**src/rtl/imem_loader.sv**
```systemverilog
// imem_loader: packs symbolic instruction requests (op, rs, rt, rd, imm)
// into 32-bit MIPS words and writes them into instruction memory, one word per
// accepted request, starting at BASE_ADDR for each load session.
//
// Optional build macro IMEM_LOADER_NOP_PAD_EN: when defined, a single NOP
// (0x00000000) is appended after the last word if there is room left.
//
// state | meaning
// IDLE  | waiting for start; no requests accepted
// LOAD  | accepting requests; after the last one, waits for its write to land
// FLUSH | writes the trailing NOP pad (macro builds only)
// DONE  | one-cycle done pulse, then back to IDLE
module imem_loader #(
    parameter int ADDR_W    = 8,
    parameter int DEPTH     = 256,
    parameter int BASE_ADDR = 0
) (
    input  logic              clk,
    input  logic              rst,
    input  logic              start,
    input  logic              req_valid,
    output logic              req_ready,
    input  logic [2:0]        req_op,
    input  logic [4:0]        req_rs,
    input  logic [4:0]        req_rt,
    input  logic [4:0]        req_rd,
    input  logic [15:0]       req_imm,
    input  logic              req_last,
    output logic              imem_we,
    output logic [ADDR_W-1:0] imem_addr,
    output logic [31:0]       imem_wdata,
    output logic              busy,
    output logic              done,
    output logic              err_illegal,
    output logic              err_full,
    output logic [ADDR_W:0]   count
);

    localparam logic [ADDR_W:0]   DEPTH_C = (ADDR_W+1)'(DEPTH);
    localparam logic [ADDR_W-1:0] BASE_C  = ADDR_W'(BASE_ADDR);

`ifdef IMEM_LOADER_NOP_PAD_EN
    typedef enum logic [1:0] {S_IDLE = 2'd0, S_LOAD = 2'd1, S_FLUSH = 2'd2, S_DONE = 2'd3} state_t;
`else
    typedef enum logic [1:0] {S_IDLE = 2'd0, S_LOAD = 2'd1, S_DONE = 2'd3} state_t;
`endif

    state_t            state, next_state;
    logic [ADDR_W-1:0] ptr;
    logic              last_seen;
    logic              not_full;
    logic              hs;
    logic              illegal;
    logic [31:0]       enc_word;

    assign not_full = (count < DEPTH_C);
    assign hs       = req_valid && req_ready;
    assign illegal  = (req_op == 3'd7);

    // Next-state logic and state-decoded handshake/status outputs.
    always_comb begin
        next_state = state;
        req_ready  = 1'b0;
        busy       = 1'b0;
        done       = 1'b0;
        case (state)
            S_IDLE: begin
                if (start) next_state = S_LOAD;
            end
            S_LOAD: begin
                busy      = 1'b1;
                // Once the last request is taken, stop accepting and let its write land.
                req_ready = not_full && !last_seen;
                if (last_seen) begin
`ifdef IMEM_LOADER_NOP_PAD_EN
                    next_state = S_FLUSH;
`else
                    next_state = S_DONE;
`endif
                end
            end
`ifdef IMEM_LOADER_NOP_PAD_EN
            S_FLUSH: begin
                busy       = 1'b1;
                next_state = S_DONE;
            end
`endif
            S_DONE: begin
                done       = 1'b1;
                next_state = S_IDLE;
            end
            default: next_state = S_IDLE;
        endcase
    end

    // Instruction encoder: R-type for ADD/AND/OR, I-type for the rest.
    always_comb begin
        enc_word = 32'h0;
        case (req_op)
            3'd0:    enc_word = {6'b000000, req_rs, req_rt, req_rd, 5'b00000, 6'b100000};
            3'd1:    enc_word = {6'b000000, req_rs, req_rt, req_rd, 5'b00000, 6'b100100};
            3'd2:    enc_word = {6'b000000, req_rs, req_rt, req_rd, 5'b00000, 6'b100101};
            3'd3:    enc_word = {6'b100011, req_rs, req_rt, req_imm};
            3'd4:    enc_word = {6'b101011, req_rs, req_rt, req_imm};
            3'd5:    enc_word = {6'b001000, req_rs, req_rt, req_imm};
            3'd6:    enc_word = {6'b001100, req_rs, req_rt, req_imm};
            default: enc_word = 32'h0;
        endcase
    end

    // State register.
    always_ff @(posedge clk) begin
        if (rst) state <= S_IDLE;
        else     state <= next_state;
    end

    // Write port, pointer, count and sticky error flags.
    always_ff @(posedge clk) begin
        if (rst) begin
            imem_we     <= 1'b0;
            imem_addr   <= BASE_C;
            imem_wdata  <= 32'h0;
            ptr         <= BASE_C;
            count       <= '0;
            err_illegal <= 1'b0;
            err_full    <= 1'b0;
            last_seen   <= 1'b0;
        end else begin
            imem_we <= 1'b0;
            case (state)
                S_IDLE: begin
                    if (start) begin
                        ptr         <= BASE_C;
                        count       <= '0;
                        err_illegal <= 1'b0;
                        err_full    <= 1'b0;
                        last_seen   <= 1'b0;
                    end
                end
                S_LOAD: begin
                    if (hs) begin
                        if (illegal) begin
                            err_illegal <= 1'b1;
                        end else begin
                            imem_we    <= 1'b1;
                            imem_addr  <= ptr;
                            imem_wdata <= enc_word;
                            ptr        <= ptr + 1'b1;
                            count      <= count + 1'b1;
                        end
                        if (req_last) last_seen <= 1'b1;
                    end
                    if (req_valid && !not_full) err_full <= 1'b1;
                end
`ifdef IMEM_LOADER_NOP_PAD_EN
                S_FLUSH: begin
                    if (not_full) begin
                        imem_we    <= 1'b1;
                        imem_addr  <= ptr;
                        imem_wdata <= 32'h0;
                        ptr        <= ptr + 1'b1;
                        count      <= count + 1'b1;
                    end
                end
`endif
                default: ;
            endcase
        end
    end

endmodule

```
**config.mk**
```make
export PLATFORM = ihp-sg13g2
export DESIGN_NAME = imem_loader
export DESIGN_NICKNAME = d
export VERILOG_FILES = /design/src/rtl/imem_loader.sv
export SDC_FILE = /design/constraint.sdc
export NUM_CORES = 1
export LEC_CHECK = 0
export BUFFER_PORTS_ARGS = -buffer_cell sg13g2_buf_4
export CORE_AREA = 20 20 139 142
export CTS_BUF_LIST = sg13g2_buf_4
export DETAILED_ROUTE_END_ITERATION = 10
export DIE_AREA = 0 0 159 162
export SLEW_MARGIN = 20
export SYNTH_ARGS = -nofsm -noshare
export SYNTH_HDL_FRONTEND = slang
export SYNTH_SLANG_ARGS = --single-unit
```
**constraint.sdc**
```tcl
create_clock -name clk -period 1.3 [get_ports clk]
set_input_delay 0.26 -clock clk [delete_from_list [all_inputs] [get_ports clk]]
set_output_delay 0.26 -clock clk [all_outputs]
set_load 0.01 [all_outputs]
```
**ihp-sg13g2_excerpts/config.mk**
```make
# From ihp-sg13g2/config.mk (excerpt)
# The design's config.mk overrides what is set with ?=.
export DONT_USE_CELLS += \
sg13g2_lgcp_1 \
sg13g2_sighold \
sg13g2_slgcp_1 \
sg13g2_dfrbp_2
export IO_PLACER_V ?= Metal2
export IO_PLACER_H ?= Metal3
export MIN_ROUTING_LAYER    ?= Metal2
export MAX_ROUTING_LAYER    ?= Metal5
```
**ihp-sg13g2_excerpts/tech.lef**
```lef
# From ihp-sg13g2/lef/sg13g2_tech.lef (excerpt)
LAYER Metal2
  TYPE ROUTING ;
  DIRECTION VERTICAL ;
  PITCH 0.48 ;
  WIDTH 0.20 ;
END Metal2
LAYER Metal3
  TYPE ROUTING ;
  DIRECTION HORIZONTAL ;
  PITCH 0.42 ;
  WIDTH 0.20 ;
END Metal3
LAYER Metal4
  TYPE ROUTING ;
  DIRECTION VERTICAL ;
  PITCH 0.48 ;
  WIDTH 0.20 ;
END Metal4
LAYER Metal5
  TYPE ROUTING ;
  DIRECTION HORIZONTAL ;
  PITCH 0.42 ;
  WIDTH 0.20 ;
END Metal5
# From ihp-sg13g2/lef/sg13g2_stdcell.lef (excerpt)
SITE CoreSite
  CLASS CORE ;
  SIZE 0.48 BY 3.78 ;
END CoreSite
```
**ihp-sg13g2_excerpts/setRC.tcl**
```tcl
# From ihp-sg13g2/setRC.tcl (excerpt)
# kohm/um and pF/um, for estimates until the routed wires are extracted.
set_layer_rc -layer Metal2 -resistance 2.53519E-03 -capacitance 1.69121E-04
set_layer_rc -layer Metal3 -resistance 1.54329E-03 -capacitance 1.82832E-04
set_layer_rc -layer Metal4 -resistance 6.31424E-04 -capacitance 1.66454E-04
set_layer_rc -layer Metal5 -resistance 6.84051E-04 -capacitance 8.57431E-05
set_wire_rc -signal -resistance 2.07259E-03 -capacitance 1.73072E-04
set_wire_rc -clock -resistance 2.48603E-03 -capacitance 1.44812E-04
```
**ihp-sg13g2_excerpts/cells.lib**
```liberty
/* Excerpt of the cell library that the flow read, with its values unchanged. Cells: for some kinds
   of gate, the type with the most total area after synthesis (run 1). Some cells of the worst setup
   path after layout (run 1) are included. Delay tables are given for some arcs of that path, cut to
   the rows and columns near its slews and loads. Further tables are examples, with their first few
   index points only. Other cells, attributes and tables are omitted. */
/* ihp-sg13g2/lib/sg13g2_stdcell_typ_1p20V_25C.lib */
library (sg13g2_stdcell_typ_1p20V_25C) {
  delay_model : table_lookup;
  capacitive_load_unit (1,pf);
  leakage_power_unit : "1pW";
  time_unit : "1ns";
  voltage_unit : "1V";
  nom_temperature : 25;
  nom_voltage : 1.2;
  operating_conditions (sg13g2_stdcell_typ_1p20V_25C) {
    process : 1;
    temperature : 25;
    voltage : 1.2;
  }
  lu_table_template (TIMING_DELAY_7x7ds1) {
    variable_1 : input_net_transition;
    variable_2 : total_output_net_capacitance;
  }
  power_lut_template (passive_POWER_7x1ds1) {
    variable_1 : input_transition_time;
  }
  cell (sg13g2_a21oi_1) {
    area : 9.072;
    cell_leakage_power : 114.477;
    pin (Y) {
      direction : "output";
      function : "!((A1*A2)+B1)";
    }
    pin (A1) {
      direction : "input";
      capacitance : 0.00301392;
      rise_capacitance : 0.00298592;
      fall_capacitance : 0.00304192;
    }
    pin (A2) {
      direction : "input";
      capacitance : 0.00304949;
      rise_capacitance : 0.00309582;
      fall_capacitance : 0.00300316;
    }
    pin (B1) {
      direction : "input";
      capacitance : 0.00287829;
      rise_capacitance : 0.0029488;
      fall_capacitance : 0.00280779;
    }
  }
  cell (sg13g2_buf_1) {
    area : 7.2576;
    pin (X) {
      direction : "output";
      function : "A";
      timing () {
        related_pin : "A";
        timing_sense : positive_unate;
        timing_type : combinational;
        cell_fall (TIMING_DELAY_7x7ds1) {
          index_1 ("0.0186, 0.0966, 0.174");
          index_2 ("0.0234, 0.039");
          values ( \
            "0.107891, 0.142774", \
            "0.142136, 0.177085", \
            "0.163464, 0.198522" \
          );
        }
      }
    }
    pin (A) {
      direction : "input";
      capacitance : 0.00226339;
      rise_capacitance : 0.00229273;
      fall_capacitance : 0.00223405;
    }
  }
  cell (sg13g2_buf_4) {
    area : 14.5152;
    pin (X) {
      direction : "output";
      function : "A";
      timing () {
        related_pin : "A";
        timing_sense : positive_unate;
        timing_type : combinational;
        cell_rise (TIMING_DELAY_7x7ds1) {
          index_1 ("0.0186, 0.0966, 0.174");
          index_2 ("0.001, 0.0936");
          values ( \
            "0.0708627, 0.146472", \
            "0.112562, 0.189354", \
            "0.142069, 0.221334" \
          );
        }
      }
    }
    pin (A) {
      direction : "input";
      capacitance : 0.00370215;
      rise_capacitance : 0.0038592;
      fall_capacitance : 0.00354511;
    }
  }
  cell (sg13g2_dfrbpq_1) {
    area : 48.9888;
    cell_leakage_power : 510.516;
    pin (Q) {
      direction : "output";
      function : "IQ";
      timing () {
        related_pin : "CLK";
        timing_sense : non_unate;
        timing_type : rising_edge;
        cell_fall (TIMING_DELAY_7x7ds1) {
          index_1 ("0.0186, 0.0966");
          index_2 ("0.001, 0.0234");
          values ( \
            "0.154285, 0.209118", \
            "0.191894, 0.246853" \
          );
        }
      }
    }
    pin (CLK) {
      direction : "input";
      capacitance : 0.00276968;
      rise_capacitance : 0.00296935;
      fall_capacitance : 0.00253673;
      internal_power () {
        rise_power (passive_POWER_7x1ds1) {
          index_1 ("0.0186, 0.0966, 0.174");
          values ( \
            "0.0110468, 0.0106605, 0.0106869" \
          );
        }
      }
    }
    pin (D) {
      direction : "input";
      capacitance : 0.00141962;
      rise_capacitance : 0.00140953;
      fall_capacitance : 0.00142972;
    }
    pin (RESET_B) {
      direction : "input";
      capacitance : 0.00508666;
      rise_capacitance : 0.00509659;
      fall_capacitance : 0.00507838;
    }
    ff (IQ,IQN) {
      clear : "RESET_B'";
      clocked_on : "CLK";
      next_state : "D";
    }
  }
  cell (sg13g2_mux2_1) {
    area : 18.144;
    cell_leakage_power : 246.339;
    pin (X) {
      direction : "output";
      function : "(!S*A0)+(S*A1)";
    }
    pin (A0) {
      direction : "input";
      capacitance : 0.00278055;
      rise_capacitance : 0.00282301;
      fall_capacitance : 0.00273808;
    }
    pin (A1) {
      direction : "input";
      capacitance : 0.00288461;
      rise_capacitance : 0.0029269;
      fall_capacitance : 0.00284232;
    }
    pin (S) {
      direction : "input";
      capacitance : 0.00505031;
      rise_capacitance : 0.00509659;
      fall_capacitance : 0.00500403;
    }
  }
  cell (sg13g2_nand2_1) {
    area : 7.2576;
    cell_leakage_power : 81.2456;
    pin (Y) {
      direction : "output";
      function : "!(A*B)";
    }
    pin (A) {
      direction : "input";
      capacitance : 0.00288593;
      rise_capacitance : 0.00292764;
      fall_capacitance : 0.00284422;
    }
    pin (B) {
      direction : "input";
      capacitance : 0.00297812;
      rise_capacitance : 0.00309603;
      fall_capacitance : 0.0028602;
    }
  }
  cell (sg13g2_nand2b_1) {
    area : 9.072;
    pin (Y) {
      direction : "output";
      function : "!(!A_N*B)";
      timing () {
        related_pin : "A_N";
        timing_sense : positive_unate;
        timing_type : combinational;
        cell_fall (TIMING_DELAY_7x7ds1) {
          index_1 ("0.0186, 0.0966");
          index_2 ("0.001, 0.0234, 0.039");
          values ( \
            "0.0626503, 0.158686, 0.222765", \
            "0.0948581, 0.191487, 0.25572" \
          );
        }
      }
    }
    pin (A_N) {
      direction : "input";
      capacitance : 0.00224218;
      rise_capacitance : 0.0022721;
      fall_capacitance : 0.00221226;
    }
    pin (B) {
      direction : "input";
      capacitance : 0.00302537;
      rise_capacitance : 0.00314371;
      fall_capacitance : 0.00290704;
    }
  }
  cell (sg13g2_nor2_1) {
    area : 7.2576;
    cell_leakage_power : 82.9235;
    pin (Y) {
      direction : "output";
      function : "!(A+B)";
      timing () {
        related_pin : "A";
        timing_sense : negative_unate;
        timing_type : combinational;
        cell_rise (TIMING_DELAY_7x7ds1) {
          index_1 ("0.0966, 0.174");
          index_2 ("0.001, 0.0234, 0.039");
          values ( \
            "0.0656106, 0.20404, 0.294121", \
            "0.078468, 0.231196, 0.322426" \
          );
        }
      }
    }
    pin (A) {
      direction : "input";
      capacitance : 0.00304068;
      rise_capacitance : 0.00301218;
      fall_capacitance : 0.00306918;
    }
    pin (B) {
      direction : "input";
      capacitance : 0.00291906;
      rise_capacitance : 0.00299277;
      fall_capacitance : 0.00284534;
    }
  }
}
```
# Yosys cells after proc, flatten, opt, wreduce, memory -nomap -nowiden
# Cells that the tools add are included.
# W data, S select, Z words.
# classes
bitwise,3
add_sub_neg,2
n_lt_le_gt_ge,1
n_reduce_logical,15
eq_ne,16
mux,25
# ops
operator,n
$pmux W32 S7,1
$mux W9,3
$mux W8,3
$pmux W9 S2,1
$pmux W8 S2,1
$ne A2 B2 Y1 const B,7
$eq A3 B3 Y1 const B,4
$reduce_and A4 Y1,3
$mux W1,10
$add A9 B1 Y9 const B,1
$lt A9 B9 Y1 const B,1
$add A8 B1 Y8 const B,1
$eq A3 B2 Y1 const B,2
$pmux W1 S2,3
$reduce_and A3 Y1,2
$mux W2,2
$pmux W2 S2,1
$eq A3 B1 Y1 const B,1
$logic_and A1 B1 Y1,3
$logic_not A3 Y1,1
$not A1 Y1,3
$reduce_or A3 Y1,1
$eq A2 B1 Y1 const B,1
$eq A2 B2 Y1 const B,1
4 further kinds,5
# word_totals
inputBits,39
out_inout_bits,55
reg_bits,63

# Longest topological paths before layout
# Gate-level depths: netlist (run 1).
# logic_depth
word_depth,6
depth_mapped,7
depth_no_buf,4

# Least setup slack after synthesis (run 1)
# Ideal clock, no wire load.
# synth_path
path_type,input port to flip-flop
startpoint,input req_op[2]
endpoint,register count[5]
n_path_buf,2
setup_slack_ps,130
stages,6
required_time_ps,1178
arrival_time_ps,1048
setup_ps,122
cell_sequence,buf_2 nand4_1 nand2b_1 buf_1 nor4_1 mux2_1
# synth_via
elab_chain_cells,3
# synth_rtl
item,line_no,source
from (decl),23,"input logic [2:0] req_op,"
$eq A3 B3 Y1,58,assign illegal = (req_op == 3'd7);
$ne A2 B2 Y1 (no source line),n/a,
$reduce_and A4 Y1 (no source line),n/a,
to (signal assigned),149,count <= count + 1'b1;
to (decl),36,output logic [ADDR_W:0] count
# Every way passes these cells.
# A chain may end at the register's enable or synchronous reset.

# Worst setup path in the final report (run 1)
# layout_path
startpoint,register state[1]
endpoint,output req_ready
# layout_via
elab_chain_cells,2
# layout_rtl
item,line_no,source
from (decl),48,"state_t state, next_state;"
from (signal assigned),114,else state <= next_state;
$eq A2 B1 Y1,66,case (state)
$mux W1,66,
to (decl),22,"output logic req_ready,"
# Every way passes these cells.

# Cells and area after synthesis (run 1), for the excerpt's cell types
# synth_cell_usage
cell,n,area_um2
dfrbpq_1,60,2939.3
a21oi_1,44,399.2
nand2_1,49,355.6
mux2_1,19,344.7
nor2_1,27,196.0
buf_1,18,130.6
buf_4,2,29.0
nand2b_1,3,27.2
types not in the excerpt (22),115,1090.4
all cells,337,5512.1

# Worst setup path after layout (run 1), arc by arc
# With extracted wires. A load is pins plus wire; the timer also models wire resistance, so a delay can differ from the table's value at that load.
# layout_launch
path_type,flip-flop to output port
launch_clock_arrival_ns,0.2772
# layout_path_arcs
cell,arc,edge_in_out,wire_delay_in_ns,in_slew_ns,fanout,load_cap_pF,arc_delay_ns,t_out_ns
dfrbpq_1,CLK -> Q,rise -> fall,0.0000,0.0394,5,0.0201,0.2110,0.4882
buf_1,A -> X,fall -> fall,0.0002,0.0695,6,0.0248,0.1331,0.6216
nand2b_1,A_N -> Y,fall -> fall,0.0003,0.0831,3,0.0170,0.1582,0.7801
nor2_1,A -> Y,fall -> rise,0.0002,0.1111,1,0.0045,0.0901,0.8704
buf_4,A -> X,rise -> rise,0.0000,0.0705,1,0.0125,0.1080,0.9785
# layout_capture
arrival_time_ns,0.9787
required_time_ns,1.0400
setup_slack_ns,0.0613

==> metrics, run 1 <==
Die W=159 um; Ant. Diodes=0; Worst setup SP type=flip-flop; max cap viols=0; NetSw=0.000654 W; initial antenna violation count=0; peak supply drop=5810 uV; Detail Placement HPWL=9.66 mm; Power Dens Cells=505 nW/um2; Distinct cells, synth=30; slew at the pin closest to its max-slew limit=between 200 and 250 ps; Initial Util=39.7%; CP required=between 1000 and 1500 ps; Cell Rows=31; Comb power frac=9.6%; Metal3 global-route usage=approximately 10%; number of global-route vias before repair=2,887; clock sink total=60; clock share of power=23.9%; Final setup viols=0; DRT iter0 DRCs=between 100 and 150; fraction of layout cells with a size suffix above 1=24.3%; top cells by count, synth=dfrbpq_1, nand2_1, a21oi_1; leakage=426 nW; Hold Vio Cnt, Final=0; status=finished, violations left; GRT Max-Usage Layer=Metal2; failing checks=max-fanout violations; Synth area leader=dfrbpq_1; CP Max Fanout=6; Pre-Repair DR Iteration Count=4; # IOs=94; Metal2 usage=17.2%; final estimated routing congestion in global placement=0.566; Skew-Pair Late Insertion Delay=280 ps; Yosys reg bits=60; CTS tree=built; Final Cycle Share=between 90% and 100%; CTS max path bufs=2; RSZ-0062 raised after global routing=yes; Fmax=807 MHz; Avg Inst Size Synth=16.4 um2; final wirelength=11.9 mm; kind of critical path=flip-flop to primary output; Core Footprint=between 10,000 and 15,000 um2; Vert. Die Dim=between 150 and 200 um; Residual DRC=0; share of the synthesized area in the top cell type=53.3%; total power=0.00388 W; gr ovfl total=0; via count=2,728; Final TNS setup=0 ps; Metal4 Use GR=0%; Critical Path Sink Type=primary output; worst-case clock skew=5.83 ps; Synth Instances=337; htree depth=4; DR vias/cell=5.23; Clock transition at path regs=roughly 40 ps; # port buffers=92; GRT Util Overall=under 10%; max-fanout violation count=1; Tightest Hold Check Type=input port to flip-flop; Primary FF master, synth=dfrbpq_1; minimum clock period=1240 ps; post-synthesis cell area=5510 um2; top-count cell post-synth=dfrbpq_1; antenna viol nets, final=0; area grow syn2layout=39.3%; Slew Limit Fails=0; Root Driver=buf_4; wire length per cell=22.9 um; most area-consuming cells after synthesis=dfrbpq_1, a21oi_1, nand2_1; Flop pwr share=66.6%; tap cell count=0; relative slew slack=approximately nine tenths; largest net degree at the start of global routing=17; arrival time worst endpoint=980 ps; die area=between 20,000 and 30,000 um2; TritonCTS buffer count=17; switching part of the total=approximately 17%; P_int=0.00322 W; Hold Buf Count CTS=0; register area share after synthesis=53.3%; synth warn=1; first-pass GRT wire length=18.9 mm; # nets final=between 500 and 600
-- state kept, by name, indices dropped and copies added (netlist names) --
register / cells
ptr: 8
err_illegal: 1
last_seen: 1
imem_addr: 8
imem_wdata: 29
count: 9
state: 2
imem_we: 1
err_full: 1
-- per-stage QoR --
| step | instances | cell area (um2) | hold WS (ps) | utilization [%] | worst slack (ps) |
|---|---|---|---|---|---|
| floorplan | 396 | 5940 | 279 | - | 130 |
| global placement | 500 | 7370 | 280 | 53.1 | -8.73 |
| detailed placement | 500 | 7370 | 290 | 53.1 | -13.4 |
| CTS | 522 | 7650 | 125 | 55.1 | 17.1 |
| global route | 522 | 7680 | 112 | 55.3 | -20.9 |
| finish | 522 | 7680 | 139 | 55.3 | 61.3 |
-- layout by cell type, fill, tap and decap left out --
master    count
nor4_1        6
buf_4       109
buf_2        11
nand3_1      12
o21ai_1      17
nor4_2        2
nor3_2        1
buf_8         2
dfrbpq_1     60
buf_1        26
a221oi_1      1
tiehi        60
inv_1        19
or3_1         2
or4_1         2
nand3b_1      6
tielo         1
nor3_1       15
a21oi_1      43
a22oi_1       1
nor2b_1       4
and3_2        1
mux2_1       19
nand2b_1      3
a21o_1        2
xnor2_1       1
nand4_1       3
nand2_1      49
nor2_1       27
a21oi_2       1
or2_1         1
and2_1       15
-- layer usage --
layer	share of wire [%]	wire length, um
Metal3	44	5250
Metal5	0	0
Metal2	55	6560
Metal4	1.1	135
-- power groups by stage --
| stage | clock (W) | combinational, W | sequential (W) |
|---|---|---|---|
| 2_1_floorplan | 0 | 0.000170 | 0.00261 |
| 3_3_place_gp | 0 | 0.000361 | 0.00261 |
| 3_5_place_dp | 0 | 0.000367 | 0.00261 |
| 4_1_cts | 0.000956 | 0.000369 | 0.00258 |
| 5_1_grt | 0.00104 | 0.000411 | 0.00258 |
| 6_report | 0.000926 | 0.000371 | 0.00258 |
-- layout make-up --
class | instances | area [um2]
clock buffers | 17 | 247
clock inverters | 4 | 21.8
fillers | 817 | 6210
inverters | 15 | 81.6
multi-input cells | 234 | 2280
flip-flops and latches | 60 | 2940
tie cells | 61 | 443
repair buffers | 131 | 1670
-- logic make-up (layout without fill, tap and decap cells) --
kind of cell	count (synthesis)	in the layout	share of synthesized area, %
simple gates	149	149	23.3
compound gates	65	65	11.0
flops	60	60	53.3
buf+inv	41	167	5.63
mux	19	19	6.25
other cells	2	61	0.263
xor+xnor	1	1	0.263
-- critical path, cell delays in order (launching register included) --
cell and delay, ps:
dfrbpq_1 210, buf_1 130, nand2b_1 160, nor2_1 90
buf_4 110
-- repair_timing --
action | 4_1_cts | 5_1_grt
resized for setup | 0 | 4
endpoints found under the setup margin | 1 | 9
setup buffers | 1 | 0
-- worst paths after layout --
check / start / end / slack, ps / cells past startpoint
worst max-delay path: state[1] / req_ready / 60 / 4
worst min-delay path: rst / state[0] / 140 / 2
worst max register to register: state[0] / count[6] / 90 / 6
worst min register to register: imem_wdata[9] / imem_wdata[9] / 300 / 2
Note: power is estimated with default switching activity, not from simulation.
==> run 2, diff against run 1 <==
--- a/config.mk
+++ b/config.mk
@@ -10,6 +10,7 @@
 export CTS_BUF_LIST = sg13g2_buf_4
 export DETAILED_ROUTE_END_ITERATION = 10
 export DIE_AREA = 0 0 159 162
+export HOLD_SLACK_MARGIN = 0.15
 export SLEW_MARGIN = 20
 export SYNTH_ARGS = -nofsm -noshare
 export SYNTH_HDL_FRONTEND = slang
==> metrics, run 2 (synthesis gave the netlist of run 1 again) <==
switching part of the total=17.0%; Final setup viols=0; die area=about 26,000 um2; first-pass GRT wire length=19.1 mm; final wirelength=12.4 mm; via count=2,814; slew at the pin closest to its max-slew limit=224 ps; CTS tree=built; most frequent cells in the layout=buf_4, dfrbpq_1, tiehi, nand2_1, a21oi_1; clock share of power=around a quarter; CP Max Fanout=6; kind of critical path=flip-flop to primary output; CP required=1040 ps; Max stage delay on crit path=roughly 210 ps; number of global-route vias before repair=slightly below 3,000; Final Cycle Share=between 90% and 100%; # nets final=579; minimum clock period=1240 ps; r2r worst-path depth=6; Power Dens Cells=approximately 490 nW/um2; Die W=159 um; leakage=approximately 400 nW; Flop pwr share=65.8%; worst path bufs/invs=2; RSZ-0062 raised after global routing=yes; CP max-delay cell=dfrbpq_1; wire length per cell=22.8 um; PnR worst setup slack=61.7 ps; GRT Util Overall=6.63%; arrival time worst endpoint=980 ps; Hold Vio Cnt, Final=0; # port buffers=92; max reg flops=29; commonest non-fill, non-tap cell in the layout=buf_4; peak supply drop=5810 uV; NetSw=0.000665 W; Worst path top cell family by delay=simple AND/OR/NAND/NOR gates; Final TNS setup=0 ps; Skew-Pair Late Insertion Delay=280 ps; Detail Placement HPWL=9.66 mm; Slew Limit Fails=0; Pre-Repair DR Iteration Count=4; final estimated routing congestion in global placement=0.566; Cell Rows=31; Placed Area=7370 um2; Levels on crit path=4; largest net degree at the start of global routing=17; Comb power frac=a little over a tenth; design area=8010 um2; relative slew slack=91.0%; Vert. Die Dim=162 um; antenna viol nets, final=0; Critical Path Sink Type=primary output; htree depth=4; area grow syn2layout=45.2%; tap cell count=0; initial antenna violation count=0; gr ovfl total=0; worst-case clock skew=6.60 ps; Initial Util=a little under 40%; biggest regs=imem_wdata: 29 flops, count: 9 flops; Residual DRC=0; max-fanout violation count=1; Core Footprint=13,900 um2; fraction of layout cells with a size suffix above 1=23.4%; Ant. Diodes=0; Clock transition at path regs=around 40 ps; largest register by flop count=imem_wdata; max cap viols=0; DR vias/cell=5.19; # IOs=94; critical-path cell list=buf_1 > nand2b_1 > nor2_1 > buf_4; Tightest Hold Check Type=input port to flip-flop; clock sink total=60; hold path cells=4; pre-CTS setup slack=-13.4 ps; P_int=approximately 0.0033 W; Root Driver=buf_4; DRT iter0 DRCs=117; failing checks=max-fanout violations; status=finished, violations left; TritonCTS buffer count=17; Fmax=808 MHz; Worst setup SP type=flip-flop; CTS max path bufs=2; Fill cells=802
[run 2: cell types whose count changed in the layout (fill, tap and decap cells not counted)]
| cell | previous run | this run |
|---|---|---|
| dlygate4sd3_1 | 0 | 20 |
[run 2: final cells by class]
type | count | area [um2] | share of cell area (%)
inverter | 15 | 81.6 | 1.02
sequential | 60 | 2940 | 36.7
timing repair buffer | 151 | 2000 | 25.0
tie | 61 | 443 | 5.53
clock inverter | 4 | 21.8 | 0.272
clock buffer | 17 | 247 | 3.08
multi-input combinational | 234 | 2280 | 28.4
[run 2: per-layer routing]
metal | wire [um] | track usage [%]
Metal5 | 0 | 0
Metal4 | 137 | 0
Metal3 | 5340 | 10.0
Metal2 | 6880 | 17.4
[run 2: worst min-delay path: cells and delay by family]
family | cells | cell delay [ps]
buffers and inverters | 2 | 90
and+or+nand+nor | 1 | 70
AOI/OAI and AO/OA | 1 | 50
[run 2: stage by stage]
step	total power [W]	hold WS, ps	utilization, %	instances
after CTS	0.00392	151	56.2	532
after global placement	0.00297	280	53.1	500
final	0.00392	225	57.6	542
after global routing	0.00408	196	57.6	542
after detailed placement	0.00298	290	53.1	500
after floorplan	0.00278	279	-	396
[run 2: worst paths after layout]
check | start | end | slack [ps]
worst max-delay path | state[1] | req_ready | 60
worst min register to register | imem_wdata[7] | imem_wdata[7] | 300
worst min-delay path | req_last | last_seen | 220
worst max register to register | state[0] | count[6] | 90
[run 2: power groups by stage]
stage          Combinational, W  Sequential, W  Clock (W)
2_1_floorplan          0.000170        0.00261          0
3_3_place_gp           0.000361        0.00261          0
3_5_place_dp           0.000367        0.00261          0
4_1_cts                0.000388        0.00258   0.000956
5_1_grt                0.000453        0.00258    0.00105
6_report               0.000411        0.00258   0.000929
[run 2: repair_timing]
action | CTS | global route
endpoints found under the hold margin | 12 | 10
resized for setup | 0 | 4
setup buffers | 1 | 0
endpoints found under the setup margin | 1 | 9
hold buffers | 10 | 10
==> run 3, diff against run 2 <==
--- a/config.mk
+++ b/config.mk
@@ -11,6 +11,7 @@
 export DETAILED_ROUTE_END_ITERATION = 10
 export DIE_AREA = 0 0 159 162
 export HOLD_SLACK_MARGIN = 0.15
+export PLACE_DENSITY = 0.73
 export SLEW_MARGIN = 20
 export SYNTH_ARGS = -nofsm -noshare
 export SYNTH_HDL_FRONTEND = slang
==> metrics, run 3 (synthesis gave the netlist of run 1 again) <==
Vert. Die Dim=approximately 160 um; design area=7900 um2; final non-filler cell total=539; PnR worst setup slack=59.4 ps; # IOs=94; biggest regs=imem_wdata: 29 flops, count: 9 flops; Worst setup SP type=input port; Power Dens Cells=around 500 nW/um2; Levels on crit path=6; die area=25,800 um2; Final Cycle Share=about 95%; Initial Util=39.7%; wire length per cell=between 20 and 25 um; max-fanout violation count=1; Residual DRC=0; antenna viol nets, final=0; arrival time worst endpoint=1400 ps; peak supply drop=about 5600 uV; most frequent cells in the layout=buf_4, tiehi, dfrbpq_1, nand2_1, a21oi_1; pre-CTS setup slack=35.1 ps; largest register by flop count=imem_wdata; Ant. Diodes=0; clock sink total=60; DR vias/cell=5.17; Die W=about 160 um; Setup Buffers After CTS=0; Max stage delay on crit path=slightly below 400 ps; Clock transition at path regs=roughly 40 ps; area grow syn2layout=43.4%; r2r worst-path depth=5; relative slew slack=87.8%; worst path bufs/invs=3; DRT iter0 DRCs=143; slew at the pin closest to its max-slew limit=307 ps; kind of critical path=input port to flip-flop; Skew-Pair Late Insertion Delay=~280 ps; commonest non-fill, non-tap cell in the layout=buf_4; Final setup viols=0; CTS max path bufs=2; TritonCTS buffer count=17; Critical Path Sink Type=flip-flop; gr ovfl total=0; final wirelength=around 12 mm; first-pass GRT wire length=approximately 19 mm; status=finished, violations left; Cell Rows=31; worst-case clock skew=3.36 ps; via count=2,787; placed insts=502; # nets final=576; max reg flops=29; DR WL Metal3=5.25 mm; leakage=between 400 and 500 nW; hold path cells=3; tap cell count=0; htree depth=4; Placed Area=approximately 7400 um2; CTS tree=built; Root Driver=buf_4; largest net degree at the start of global routing=17; number of global-route vias before repair=2,920; Hold Vio Cnt, Final=0; Tightest Hold Check Type=input port to flip-flop; CP required=1460 ps; Fmax=806 MHz; failing checks=max-fanout violations; Pre-Repair DR Iteration Count=4; max cap viols=0; Core Footprint=13,900 um2; Slew Limit Fails=0; final estimated routing congestion in global placement=0.554; Worst path top cell family by delay=buffers and inverters; Detail Placement HPWL=9.63 mm; CP max-delay cell=dlygate4sd3_1; # port buffers=~90; minimum clock period=1240 ps; critical-path cell list=dlygate4sd3_1 > buf_4 > a21oi_1 > buf_2 > and2_1 > mux2_1; worst hold slack=167 ps; DR WL Metal4=between 150 and 200 um; WL Metal2=6.53 mm; Worst R2R Setup Slack=130 ps; CP Max Fanout=8; initial antenna violation count=0; Final TNS setup=0 ps; RSZ-0062 raised after global routing=no; fraction of layout cells with a size suffix above 1=between 20 and 25%; GRT Util Overall=6.46%
[run 3: changes by cell type in the layout (fill, tap and decap cells not counted), sizes merged]
cell         delta
buf             +1
dlygate4sd3     -4
[run 3: timing repair]
| item | 4_1_cts | 5_1_grt |
|---|---|---|
| hold buffers | 15 | 1 |
| endpoints found under the setup margin | 0 | 2 |
| endpoints found under the hold margin | 18 | 1 |
| resized for setup | 0 | 2 |
[run 3: power breakdown]
part	internal (W)	switching [W]
combinational	0.000201	0.000188
sequential	0.00256	0.0000229
clock	0.000483	0.000429
total	0.00324	0.000640
[run 3: worst paths after layout]
kind                  startpoint              to
setup / recovery             rst          ptr[1]
hold / removal         req_rt[1]  imem_wdata[17]
setup reg to reg        state[1]  imem_wdata[28]
hold reg to reg   imem_wdata[29]  imem_wdata[29]
[run 3: tightest hold or removal path, delay by kind of cell]
| kind | cells | cell delay, ps |
|---|---|---|
| buf+inv | 1 | 60 |
| compound gates | 1 | 60 |
| simple gates | 1 | 30 |
[run 3: layout make-up]
class,count,area (um2)
fillers,763,5990
flip-flops and latches,60,2940
multi-input cells,234,2250
repair buffers,148,1910
tie cells,61,443
clock buffers,17,247
inverters,15,81.6
clock inverters,4,21.8
[run 3: metrics by stage]
stage,utilization (%),total power (W)
after floorplan,-,0.00278
final,56.9,0.00388
after CTS,56.7,0.00392
after global routing,56.9,0.00403
after global placement,53.0,0.00296
after detailed placement,53.0,0.00297
[run 3: metal layers]
layer | part of all wire [%] | global-route usage [%]
Metal5 | 0 | 0
Metal3 | 44 | 10.1
Metal4 | 1.6 | 0
Metal2 | 55 | 16.6
